### src/rtl/filter_sample_tx.sv
// ---------------------------------------------------------------------------
// filter_sample_tx
//
// Transmit end of the filter sample input interface. Parallel sample words
// arrive from an upstream producer over a valid/ready handshake and are held
// in a small word FIFO. A shifter takes one word at a time and sends it out
// LSB-first as 2-bit symbols. Each symbol is qualified by a one-cycle
// strobe, issued at a programmable rate.
//
// Parameters:
//   WordWidth  - upstream word width (even, >= 2); WordWidth/2 symbols/word
//   FifoDepth  - word FIFO depth (power of 2, >= 2)
//   DivWidth   - width of the symbol rate divider
//
// Ports:
//   clk_i          - clock, rising edge
//   rst_i          - asynchronous active-high reset
//   enable_i       - streaming enable; when low no symbols are emitted
//   rate_div_i     - symbol period minus one, in clock cycles
//   word_valid_i   - upstream word valid
//   word_ready_o   - FIFO can accept a word (combinational !full)
//   word_i         - upstream word
//   data_out_req_o - registered symbol strobe (filter data_in_req_i)
//   data_out_o     - registered symbol (filter data_in_i), held between strobes
//   busy_o         - FIFO or shifter still holds data
//   underrun_o     - one-cycle pulse: tick while streaming with no symbol ready
// ---------------------------------------------------------------------------
module filter_sample_tx #(
    parameter int WordWidth = 8,
    parameter int FifoDepth = 4,
    parameter int DivWidth  = 8
) (
    input  logic                 clk_i,
    input  logic                 rst_i,
    input  logic                 enable_i,
    input  logic [DivWidth-1:0]  rate_div_i,
    input  logic                 word_valid_i,
    output logic                 word_ready_o,
    input  logic [WordWidth-1:0] word_i,
    output logic                 data_out_req_o,
    output logic [1:0]           data_out_o,
    output logic                 busy_o,
    output logic                 underrun_o
);

    localparam int SymPerWord = WordWidth / 2;
    localparam int SymCntW    = (SymPerWord > 1) ? $clog2(SymPerWord) : 1;
    localparam int AddrW      = $clog2(FifoDepth);
    localparam int CntW       = AddrW + 1;

    typedef enum logic {
        ST_EMPTY,
        ST_SHIFT
    } state_e;

    // Word FIFO storage and pointers
    logic [WordWidth-1:0] fifo_mem_q [FifoDepth];
    logic [AddrW-1:0]     wr_ptr_q, wr_ptr_d;
    logic [AddrW-1:0]     rd_ptr_q, rd_ptr_d;
    logic [CntW-1:0]      count_q,  count_d;
    logic                 fifo_empty;
    logic                 fifo_full;
    logic                 push;
    logic                 pop;

    // Tick generator
    logic [DivWidth-1:0]  tick_cnt_q, tick_cnt_d;
    logic                 tick;

    // Shifter
    state_e               state_q, state_d;
    logic [WordWidth-1:0] shreg_q, shreg_d;
    logic [SymCntW-1:0]   sym_cnt_q, sym_cnt_d;
    logic                 last_sym;
    logic                 emit;

    // Output and status registers
    logic                 req_q, req_d;
    logic [1:0]           data_q, data_d;
    logic                 underrun_q, underrun_d;
    logic                 streaming_q, streaming_d;

    assign fifo_empty = (count_q == '0);
    assign fifo_full  = (count_q == CntW'(FifoDepth));
    assign push       = word_valid_i && !fifo_full;
    assign last_sym   = (sym_cnt_q == SymCntW'(SymPerWord - 1));

    // Tick generator. The >= compare lets a lowered rate_div_i take effect
    // at once instead of waiting for the counter to wrap.
    always_comb begin
        tick       = 1'b0;
        tick_cnt_d = '0;
        if (enable_i) begin
            if (tick_cnt_q >= rate_div_i) begin
                tick = 1'b1;
            end else begin
                tick_cnt_d = tick_cnt_q + DivWidth'(1);
            end
        end
    end

    // Shifter next state. Loading from the FIFO does not wait for a tick.
    // After the last symbol of a word the next word is loaded in the same
    // cycle, so consecutive words are sent with no gap between them.
    always_comb begin
        state_d   = state_q;
        shreg_d   = shreg_q;
        sym_cnt_d = sym_cnt_q;
        pop       = 1'b0;
        emit      = 1'b0;
        case (state_q)
            ST_EMPTY: begin
                if (!fifo_empty) begin
                    pop       = 1'b1;
                    shreg_d   = fifo_mem_q[rd_ptr_q];
                    sym_cnt_d = '0;
                    state_d   = ST_SHIFT;
                end
            end
            ST_SHIFT: begin
                if (tick) begin
                    emit = 1'b1;
                    if (last_sym) begin
                        if (!fifo_empty) begin
                            pop       = 1'b1;
                            shreg_d   = fifo_mem_q[rd_ptr_q];
                            sym_cnt_d = '0;
                        end else begin
                            state_d = ST_EMPTY;
                        end
                    end else begin
                        shreg_d   = shreg_q >> 2;
                        sym_cnt_d = sym_cnt_q + SymCntW'(1);
                    end
                end
            end
            default: begin
                state_d = ST_EMPTY;
            end
        endcase
    end

    // FIFO pointers and occupancy; a simultaneous push and pop leave the
    // count unchanged.
    always_comb begin
        wr_ptr_d = push ? wr_ptr_q + AddrW'(1) : wr_ptr_q;
        rd_ptr_d = pop  ? rd_ptr_q + AddrW'(1) : rd_ptr_q;
        count_d  = count_q;
        case ({push, pop})
            2'b10:   count_d = count_q + CntW'(1);
            2'b01:   count_d = count_q - CntW'(1);
            default: count_d = count_q;
        endcase
    end

    // Output strobe, symbol and underrun. The streaming flag remembers that
    // at least one symbol went out during the current enable period, so an
    // idle link that was never started does not report underruns.
    always_comb begin
        req_d       = emit;
        data_d      = emit ? shreg_q[1:0] : data_q;
        underrun_d  = tick && streaming_q && (state_q == ST_EMPTY);
        streaming_d = streaming_q;
        if (!enable_i) begin
            streaming_d = 1'b0;
        end else if (emit) begin
            streaming_d = 1'b1;
        end
    end

    // FIFO storage carries no reset; validity is tracked by the pointers.
    always_ff @(posedge clk_i) begin
        if (push) begin
            fifo_mem_q[wr_ptr_q] <= word_i;
        end
    end

    // All control state, with asynchronous reset discarding buffered data.
    always_ff @(posedge clk_i or posedge rst_i) begin
        if (rst_i) begin
            wr_ptr_q    <= '0;
            rd_ptr_q    <= '0;
            count_q     <= '0;
            tick_cnt_q  <= '0;
            state_q     <= ST_EMPTY;
            shreg_q     <= '0;
            sym_cnt_q   <= '0;
            req_q       <= 1'b0;
            data_q      <= 2'b00;
            underrun_q  <= 1'b0;
            streaming_q <= 1'b0;
        end else begin
            wr_ptr_q    <= wr_ptr_d;
            rd_ptr_q    <= rd_ptr_d;
            count_q     <= count_d;
            tick_cnt_q  <= tick_cnt_d;
            state_q     <= state_d;
            shreg_q     <= shreg_d;
            sym_cnt_q   <= sym_cnt_d;
            req_q       <= req_d;
            data_q      <= data_d;
            underrun_q  <= underrun_d;
            streaming_q <= streaming_d;
        end
    end

    assign word_ready_o   = !fifo_full;
    assign data_out_req_o = req_q;
    assign data_out_o     = data_q;
    assign underrun_o     = underrun_q;
    assign busy_o         = !fifo_empty || (state_q == ST_SHIFT);

endmodule
### config.mk
export PLATFORM = asap7
export DESIGN_NAME = filter_sample_tx
export DESIGN_NICKNAME = d
export VERILOG_FILES = /design/src/rtl/filter_sample_tx.sv
export SDC_FILE = /design/constraint.sdc
export NUM_CORES = 1
export LEC_CHECK = 0
export ABC_AREA = 1
export BUFFER_PORTS_ARGS = -buffer_cell BUFx2_ASAP7_75t_R
export CAP_MARGIN = 15
export CORE_MARGIN = 1.5
export CORE_UTILIZATION = 48
export CORNER = WC
export DETAILED_ROUTE_END_ITERATION = 7
export GPL_ROUTABILITY_DRIVEN = 0
export GPL_TIMING_DRIVEN = 0
export PLACE_DENSITY = 0.69
export SKIP_LAST_GASP = 1
export SLEW_MARGIN = 20
export SYNTH_ARGS = -nofsm -noshare
export SYNTH_HDL_FRONTEND = slang
export SYNTH_SLANG_ARGS = --single-unit
### constraint.sdc
# times in ps, capacitances in fF
create_clock -name clk_i -period 510 [get_ports clk_i]
set_input_delay 102 -clock clk_i [delete_from_list [all_inputs] [get_ports clk_i]]
set_output_delay 102 -clock clk_i [all_outputs]
set_load 5 [all_outputs]
==> results of run 1 <==
-- synth_stat cells, drive strengths merged --
library cell,count,area share [%]
AO21,41,7.7
NOR2,41,7.8
INV,38,3.8
NAND2,37,7.0
DFFHQN,32,20
DFFASRHQN,31,25
OA21,19,4.1
AOI21,13,3.2
BUF,13,2.6
AND3,10,1.9
AND2,9,1.9
AOI22,8,2.5
OAI21,8,2.0
OR2,8,1.5
XOR2,8,2.8
AO32,6,1.5
OR3,5,0.93
NAND3,3,1.0
XNOR2,3,1.1
AO22,2,0.59
NOR3,1,0.34
OA211,1,0.25
OA22,1,0.31
TIEHI,1,0.093
-- worst reg2reg max path, stage by stage, from the launching register on --
cell	delay, ps
DFFASRHQNx1	127
NAND2x1	38
NAND2x1	26
NAND2x1	27
AOI21x1	18
OAI21x1	37
AOI21x1	45
BUFx6f	39
OAI21x1	23
AND2x2	41
XOR2x1	31
-- power groups by stage --
| stage | sequential [mW] | combinational, mW | clock, mW |
|---|---|---|---|
| finish | 0.199 | 0.163 | 0.0863 |
| global route | 0.202 | 0.172 | 0.0913 |
| CTS | 0.199 | 0.164 | 0.0871 |
| detailed placement | 0.204 | 0.163 | 0 |
| global placement | 0.203 | 0.161 | 0 |
| floorplan | 0.200 | 0.145 | 0 |
-- kinds of logic (layout without fill, tap and decap cells) --
| kind of cell | Yosys count | count (layout) | synth area share [%] |
|---|---|---|---|
| other | 1 | 31 | 0.09343 |
| XOR/XNOR | 11 | 11 | 3.924 |
| buffers and inverters | 51 | 103 | 6.322 |
| AND/OR/NAND/NOR | 114 | 114 | 22.42 |
| AO/OA/AOI/OAI | 99 | 99 | 22.20 |
| flip-flops | 63 | 63 | 45.03 |
-- cells in the final DEF (no fill, tap or decap), types with 2 or more instances in the layout --
| master | instances |
|---|---|
| AND2x2 | 7 |
| AND2x4 | 2 |
| AND3x1 | 10 |
| AO21x1 | 40 |
| AO32x1 | 6 |
| AOI21x1 | 13 |
| AOI22x1 | 8 |
| BUFx10 | 2 |
| BUFx2 | 46 |
| BUFx3 | 7 |
| BUFx6f | 4 |
| DFFASRHQNx1 | 31 |
| DFFHQNx1 | 32 |
| INVx1 | 34 |
| INVx3 | 6 |
| NAND2x1 | 36 |
| NAND3x1 | 3 |
| NOR2x1 | 40 |
| OA21x2 | 19 |
| OAI21x1 | 8 |
| OR2x2 | 8 |
| OR3x1 | 5 |
| TIEHIx1 | 31 |
| XNOR2x1 | 2 |
| XOR2x1 | 3 |
| XOR2x2 | 5 |
-- through the flow --
step	instances	utilization [%]	total power [mW]
6_report	493	57.48	0.4484
5_1_grt	493	57.48	0.4651
4_1_cts	484	56.72	0.4506
3_5_place_dp	468	54.87	0.3670
3_3_place_gp	466	54.49	0.3649
2_1_floorplan	369	-	0.3452
-- repair_timing --
action	CTS	global route
endpoints found under the setup margin	0	2
hold buffers	0	1
endpoints found under the hold margin	0	6
setup buffers	0	8
-- area by class of cell --
class                      instances  area (sq um)
fill                             538         40.62
sequential                        63         21.08
clock buffer                      12         1.473
clock inverter                     4        0.2916
tie                               31         1.356
timing repair buffer              36         2.901
inverter                          38         1.779
buffer                            13         1.196
multi-input combinational        224         22.73
tap                               72         2.100
-- worst max path at each step --
stage,start,end,cells after the start
3_5_place_dp,rate_div_i[7],shreg_q[6]$_DFFE_PP0P_,9
2_1_floorplan,count_q[0]$_DFFE_PP0P_,fifo_mem_q[3][7]$_DFFE_PP_,9
5_1_grt,tick_cnt_q[1]$_DFF_PP0_,count_q[0]$_DFFE_PP0P_,10
4_1_cts,tick_cnt_q[4]$_DFF_PP0_,shreg_q[7]$_DFFE_PP0P_,9
6_report,tick_cnt_q[1]$_DFF_PP0_,count_q[0]$_DFFE_PP0P_,10
3_3_place_gp,rate_div_i[5],shreg_q[6]$_DFFE_PP0P_,10
-- routing by layer --
metal  up-vias  GRT usage, %  share of wire (%)
M1        1226             -                  -
M2        1668         13.85                 42
M3         119         12.11                 48
M4          24         1.925                7.5
M5           0         2.153                2.2
M6           0             0                  0
M7           -             0                  0
-- sequential cells by signal, summed over array words and instances, names as in the netlist, 2 cells and up --
signal	cells
rd_ptr_q	2
shreg_q	8
fifo_mem_q	32
count_q	3
sym_cnt_q	2
tick_cnt_q	8
wr_ptr_q	2
data_out_o	2
==> impl_metrics.json, run 1 <==
{
  "crit_type": "reg2reg",
  "worstRegToRegCells": 10,
  "hold_class": "in2async",
  "whs_ps": 33.99,
  "syn_to_final_growth_pct": 17.29,
  "antennaDiodeCount": 0,
  "cp.arrival_ps": 548,
  "p_int_uw": 300.2,
  "worstReg2RegEnd": "count_q[0]$_DFFE_PP0P_",
  "die_height_um": 12.88,
  "start_util_pct": 49.01,
  "power.switching_uw": 147.7,
  "final_max_slew_viol_count": 0,
  "drc": 0,
  "max_freq_mhz": 2065,
  "cts_tree": "built",
  "pin_count": 26,
  "avgSynthCellArea_sq_um": 0.1381,
  "seq_area_frac_synth_pct": 45.03,
  "r2r_slack_ps": 26,
  "h-tree-depth": 3,
  "combPwrFrac_pct": 36.4,
  "grt_pass1_wl_um": 1318,
  "rows": 36,
  "cts_resized": 0,
  "clockRootBuffer": "BUFx2",
  "core_region_area_sq_um": 95.53,
  "cts_inserted_buffers": 9,
  "finalCriticalPeriod_ps": 484.2,
  "design_area_sq_um": 54.91,
  "grt_pass1_vias": 2809,
  "cpMaxStageDelayCell": "DFFASRHQNx1",
  "hpwl_um": 588.6,
  "fp.dieArea_sq_um": 165.8,
  "min_period_over_period_pct": 94.93,
  "path_common_cell": "NAND2x1",
  "ys_ff_latch": 63,
  "max_slew_margin_pct": 58.51,
  "grt_usage_pct": 6.147,
  "drtPass1Iterations": 2,
  "wl_per_cell_um": 1.598,
  "maxCapViolations": 0,
  "setup_violations": 0,
  "powerDensity_nw_per_um2": 8167,
  "power_frac_clock_pct": 19.2,
  "crit_path_cell_trace": "NAND2x1 -> NAND2x1 -> NAND2x1 -> AOI21x1 -> OAI21x1 -> AOI21x1 -> BUFx6f -> OAI21x1 -> AND2x2 -> XOR2x1",
  "m3_length_um": 377,
  "clock-sinks": 63,
  "clk_latency_ps": 96,
  "grt_max_degree": 15,
  "final_nets": 436,
  "ys_types": 35,
  "vias": 3037,
  "required_ps": 574,
  "cp_top_family": "simple AND/OR/NAND/NOR gates",
  "layout-drive-gt1-share_pct": 27.79,
  "synth_warnings": 1,
  "timing_hold_violations_final": 0,
  "fin_ws_ps": 25.85,
  "die_w_um": 12.88,
  "worst_pin_slew_ps": 132.8,
  "end_kind": "flop",
  "crit_path_start_kind": "flop",
  "setup_tns_ps": 0,
  "ant_nets": 0,
  "synthCells": 339,
  "io_buffers": 25,
  "rsz0062_at_grt": "false",
  "swShare_pct": 32.93,
  "skew_ps": 8.841,
  "via_per_inst": 6.160,
  "worstPathMaxFanout": 4,
  "clockBufferDepth": 2,
  "slowest_delay_ps": 127,
  "postPlaceCellArea_sq_um": 52.42,
  "ir_worst_vdd_v": 0.002325,
  "synth_area_sq_um": 46.82,
  "grt-ovfl-total": 0,
  "p_seq_share_pct": 44.4,
  "drtIter0Drc": 94,
  "status": "finished, final reports clean",
  "wl_um": 788,
  "wl_m4_um": 59,
  "path_buf_inv": 1,
  "pre_cts_ws_ps": 7.794,
  "power_leakage_nw": 561.0,
  "cts.clk_slew.worst_paths_ps": 51,
  "rr_startpoint": "tick_cnt_q[1]$_DFF_PP0_",
  "m2_length_um": 333
}
Note: power is estimated with default switching activity, not from simulation.
==> inputs of run 2 (changes only) <==
- CORE_ASPECT_RATIO: default -> 1.25
- CORE_MARGIN: 1.5 -> default
==> impl_metrics.json, run 2 (synthesis gave the netlist of run 1 again) <==
{
  "ant_nets": 0,
  "grt_pass1_wl_um": 1304,
  "fp.dieArea_sq_um": 141.3,
  "worstRegToRegCells": 9,
  "fin_util_pct": 57.68,
  "worstPathMaxFanout": 6,
  "setup_tns_ps": 0,
  "hold_class": "in2async",
  "min_period_over_period_pct": 93.24,
  "pin_count": 26,
  "rsz0062_at_grt": "false",
  "crit_path_start_kind": "flop",
  "rows": 40,
  "final_cells": 499,
  "start_util_pct": 49.25,
  "slowest_delay_ps": 113,
  "startpoint": "tick_cnt_q[6]$_DFF_PP0_",
  "largest_reg_flops": 32,
  "clockBufferDepth": 2,
  "die_w_um": 10.83,
  "ir_worst_vdd_v": 0.002946,
  "grt-ovfl-total": 0,
  "crit_end": "rd_ptr_q[1]$_DFFE_PP0P_",
  "cpMaxStageDelayCell": "DFFASRHQNx1",
  "core_region_area_sq_um": 95.06,
  "max_slew_margin_pct": 58.51,
  "drtPass1Iterations": 2,
  "wl_m4_um": 45,
  "wl_um": 775,
  "hpwl_um": 581.4,
  "clockRootBuffer": "BUFx4",
  "final_max_slew_viol_count": 0,
  "finalCriticalPeriod_ps": 475.5,
  "worstReg2RegEnd": "rd_ptr_q[1]$_DFFE_PP0P_",
  "grt_usage_pct": 7.263,
  "r2r_slack_ps": 34,
  "design_area_sq_um": 54.84,
  "drc": 0,
  "m3_length_um": 411,
  "top_register": "fifo_mem_q",
  "setup_violations": 0,
  "crit_path_cell_trace": "BUFx2 -> XOR2x2 -> NAND2x1 -> NOR2x1 -> OAI21x1 -> AOI21x1 -> OAI21x1 -> NOR2x1 -> XOR2x2",
  "syn_to_final_growth_pct": 17.13,
  "skew_ps": 6.075,
  "end_kind": "flop",
  "m2_length_um": 299,
  "biggestRegsByFlops": "fifo_mem_q: 32 flops, shreg_q: 8 flops, tick_cnt_q: 8 flops",
  "required_ps": 571,
  "cts_tree": "built",
  "power_leakage_nw": 553.6,
  "worst_pin_slew_ps": 132.8,
  "io_buffers": 25,
  "cp.arrival_ps": 537,
  "die_height_um": 13.04,
  "timing_hold_violations_final": 0,
  "fill_cells": 539,
  "clk_latency_ps": 90,
  "cts_inserted_buffers": 9,
  "layout-drive-gt1-share_pct": 27.21,
  "postPlaceCellArea_sq_um": 52.59,
  "drtIter0Drc": 66,
  "max_freq_mhz": 2103,
  "crit_type": "reg2reg",
  "p_int_uw": 298.5,
  "grt_max_degree": 14,
  "cts.clk_slew.worst_paths_ps": 32,
  "vias": 3000,
  "mostFrequentLayoutCells": "40 x NOR2x1, 40 x AO21x1, 36 x NAND2x1, 35 x INVx1, 35 x BUFx2",
  "h-tree-depth": 3,
  "via_per_inst": 6.012,
  "postCtsHoldBufs": 0,
  "combPwrFrac_pct": 36.7,
  "maxCapViolations": 0,
  "grt_pass1_vias": 2871,
  "power.switching_uw": 145.1,
  "power_frac_clock_pct": 18.3,
  "wl_per_cell_um": 1.553,
  "final_nets": 434,
  "p_seq_share_pct": 44.9,
  "antennaDiodeCount": 0,
  "numPlacedInstances": 476,
  "status": "finished, final reports clean",
  "swShare_pct": 32.67,
  "clock-sinks": 63,
  "rr_startpoint": "tick_cnt_q[6]$_DFF_PP0_",
  "powerDensity_nw_per_um2": 8099
}
run 2: cell types whose count changed in the layout (fill, tap and decap cells not counted), sizes merged:
cell,change
BUF,-1
INV,-1
run 2: critical path, delay by kind of cell, from the launching register on:
kind	cells	cell delay [ps]
AO/OA/AOI/OAI	3	103
XOR/XNOR	2	97
buffers and inverters	1	51
flip-flops	1	113
AND/OR/NAND/NOR	3	81
run 2: per-stage QoR:
step	hold WS, ps	power (mW)	setup WS [ps]
after global placement	81.60	0.3645	5.555
after detailed placement	82.75	0.3664	0.7615
final	22.38	0.4441	34.48
after CTS	20.17	0.4461	4.742
after global routing	16.46	0.4608	12.85
after floorplan	78.08	0.3452	49.73
run 2: cell type report:
cell class / instances / area, sq um / area share [%]
plain buffers: 13 / 1.196 / 2.180
clock buffers: 13 / 1.473 / 2.685
clock inverters: 3 / 0.1895 / 0.3457
inverters: 38 / 1.779 / 3.244
multi-input cells: 224 / 22.73 / 41.45
flip-flops and latches: 63 / 21.08 / 38.45
well taps: 80 / 2.333 / 4.254
tie cells: 31 / 1.356 / 2.473
repair buffers: 34 / 2.697 / 4.919
run 2: worst min path at each step:
stage	depth (start not counted)	from	end	slack, ps
after floorplan	1	shreg_q[2]$_DFFE_PP0P_	shreg_q[2]$_DFFE_PP0P_	78
after global placement	1	shreg_q[2]$_DFFE_PP0P_	shreg_q[2]$_DFFE_PP0P_	82
after detailed placement	1	shreg_q[2]$_DFFE_PP0P_	shreg_q[2]$_DFFE_PP0P_	83
after CTS	2	rst_i	sym_cnt_q[0]$_DFFE_PP0P_	20
after global routing	2	rst_i	sym_cnt_q[0]$_DFFE_PP0P_	16
final	2	rst_i	data_out_o[1]$_DFFE_PP0P_	22
run 2: layer usage:
layer / part of all wire, % / vias to the layer above / track usage, %
M1: - / 1223 / -
M2: 39 / 1640 / 15.00
M3: 53 / 116 / 15.68
M4: 5.8 / 21 / 1.866
M5: 2.3 / 0 / 2.863
M6: 0 / 0 / 0
M7: 0 / - / 0
run 2: repair_timing:
| action | CTS | global route |
|---|---|---|
| gates resized for setup | 0 | 0 |
| setup buffers | 1 | 6 |
| setup endpoints to repair | 2 | 2 |
| endpoints found under the hold margin | 0 | 0 |
| pin swaps | 0 | 1 |
run 2: power groups by stage:
stage	logic (mW)	registers, mW	clock network (mW)
after floorplan	0.145	0.200	0
after global routing	0.172	0.202	0.0864
after CTS	0.164	0.200	0.0823
final	0.163	0.200	0.0813
after detailed placement	0.163	0.203	0
after global placement	0.161	0.203	0
==> inputs of run 3 (changes only) <==
- BUFFER_PORTS_ARGS: -buffer_cell BUFx2_ASAP7_75t_R -> -buffer_cell BUFx3_ASAP7_75t_R
==> impl_metrics.json, run 3 (synthesis gave the netlist of run 1 again) <==
{
  "clockBufferDepth": 2,
  "slowest_delay_ps": 122,
  "maxCapViolations": 0,
  "mostFrequentLayoutCells": "40 x NOR2x1, 40 x AO21x1, 36 x NAND2x1, 34 x INVx1",
  "biggestRegsByFlops": "fifo_mem_q: 32 flops, shreg_q: 8 flops, tick_cnt_q: 8 flops",
  "core_region_area_sq_um": 95.06,
  "cts_resized": 0,
  "grt_pass1_vias": 2844,
  "grt-ovfl-total": 0,
  "cp_num_cells": 9,
  "wl_um": 795,
  "fp.dieArea_sq_um": 141.3,
  "crit_path_start_kind": "flop",
  "hold_class": "in2async",
  "worstPathMaxFanout": 8,
  "pin_count": 26,
  "cts_tree": "built",
  "rsz0062_at_grt": "false",
  "vias": 3020,
  "cpMaxStageDelayCell": "DFFASRHQNx1",
  "use_m2_pct": 15.56,
  "drc": 0,
  "fill_cells": 537,
  "clockRootBuffer": "BUFx4",
  "setup_violations": 0,
  "m2_length_um": 302,
  "powerDensity_nw_per_um2": 8244,
  "timing_hold_violations_final": 0,
  "clk_latency_ps": 89,
  "postPlaceCellArea_sq_um": 52.87,
  "max_freq_mhz": 2036,
  "setup_tns_ps": 0,
  "cp_top_family": "compound AO/OA/AOI/OAI gates",
  "wl_m4_um": 50,
  "min_period_over_period_pct": 96.31,
  "final_cells": 497,
  "rr_startpoint": "tick_cnt_q[4]$_DFF_PP0_",
  "antennaDiodeCount": 0,
  "die_height_um": 13.04,
  "via_per_inst": 6.076,
  "grt_pass1_wl_um": 1314,
  "rows": 40,
  "status": "finished, final reports clean",
  "grt_max_degree": 17,
  "cp.arrival_ps": 553,
  "hpwl_um": 584.8,
  "drtPass1Iterations": 3,
  "r2r_slack_ps": 19,
  "skew_ps": 6.681,
  "pre_cts_ws_ps": 4.192,
  "worstReg2RegEnd": "shreg_q[6]$_DFFE_PP0P_",
  "numPlacedInstances": 475,
  "crit_type": "reg2reg",
  "m3_length_um": 422,
  "final_max_slew_viol_count": 0,
  "drtIter0Drc": 47,
  "cts.clk_slew.worst_paths_ps": 34,
  "cts_inserted_buffers": 9,
  "finalCriticalPeriod_ps": 491.2,
  "path_buf_inv": 2,
  "fin_ws_ps": 18.82,
  "wl_per_cell_um": 1.600,
  "layout-drive-gt1-share_pct": 27.10,
  "clock-sinks": 63,
  "grt-busiest-layer": "M3",
  "power_leakage_nw": 567.0,
  "design_area_sq_um": 55.19,
  "max_slew_margin_pct": 60.11,
  "h-tree-depth": 3,
  "postCtsHoldBufs": 0,
  "worstRegToRegCells": 9,
  "largest_reg_flops": 32,
  "crit_path_cell_trace": "XOR2x1 -> NAND2x1 -> INVx1 -> NAND2x1 -> OAI21x1 -> AOI21x1 -> INVx4 -> OAI21x1 -> AO22x2",
  "worst_pin_slew_ps": 127.7,
  "syn_to_final_growth_pct": 17.88,
  "end_kind": "flop",
  "m3_usage_pct": 15.57,
  "ir_worst_vdd_v": 0.002933,
  "grt_usage_pct": 7.283,
  "power_uw": 454.9,
  "final_nets": 432,
  "start_util_pct": 49.25,
  "io_buffers": 25,
  "ant_nets": 0,
  "m4_usage_pct": 1.782,
  "top_register": "fifo_mem_q",
  "die_w_um": 10.83,
  "required_ps": 572
}
[run 3: cell types whose count changed in the layout (fill, tap and decap cells not counted), sizes merged]
cell / delta
INV: -1
BUF: -1
[run 3: how the worst max path moves through the flow]
stage	from	to	slack, ps
2_1_floorplan	count_q[0]$_DFFE_PP0P_	fifo_mem_q[3][7]$_DFFE_PP_	50
3_3_place_gp	tick_cnt_q[6]$_DFF_PP0_	shreg_q[6]$_DFFE_PP0P_	9
3_5_place_dp	tick_cnt_q[6]$_DFF_PP0_	shreg_q[6]$_DFFE_PP0P_	4
4_1_cts	tick_cnt_q[4]$_DFF_PP0_	shreg_q[6]$_DFFE_PP0P_	6
5_1_grt	tick_cnt_q[4]$_DFF_PP0_	shreg_q[6]$_DFFE_PP0P_	1
6_report	tick_cnt_q[4]$_DFF_PP0_	shreg_q[6]$_DFFE_PP0P_	19
[run 3: repair_timing]
action	CTS	global route
setup buffers	1	5
hold endpoints to repair	0	0
endpoints found under the setup margin	1	2
[run 3: stage by stage]
stage               util [%]  hold WS (ps)
floorplan                  -         78.08
global placement       55.38         81.53
detailed placement     55.61         82.82
CTS                    57.67         28.20
global route           58.05         26.97
finish                 58.05         27.92
[run 3: report_power, final]
part | switching [mW] | internal, mW | leakage, nW | total [mW]
registers | 0.0289 | 0.171 | 174 | 0.200
clock network | 0.0409 | 0.0499 | 32.5 | 0.0908
logic | 0.0763 | 0.0875 | 361 | 0.164
[run 3: worst register-to-register path, stage by stage (launching register included)]
cell and delay (ps):
DFFASRHQNx1 122, XOR2x1 52, NAND2x1 27, INVx1 19, NAND2x1 20, OAI21x1 29
AOI21x1 60, INVx4 40, OAI21x1 47, AO22x2 50
[run 3: layer usage]
metal	up-vias	part of all wire [%]
M6	0	0
M7	-	0
M2	1668	38
M3	112	53
M5	0	2.4
M4	21	6.3
M1	1219	-
[run 3: layout make-up]
type / count / area (sq um) / area share, %
Buffer: 13 / 1.196 / 2.166
Clock buffer: 14 / 1.735 / 3.144
Clock inverter: 2 / 0.1458 / 0.2642
Inverter: 38 / 1.779 / 3.223
Multi-Input combinational cell: 224 / 22.73 / 41.19
Sequential cell: 63 / 21.08 / 38.20
Tap cell: 80 / 2.333 / 4.227
Tie cell: 31 / 1.356 / 2.457
Timing Repair Buffer: 32 / 2.829 / 5.125
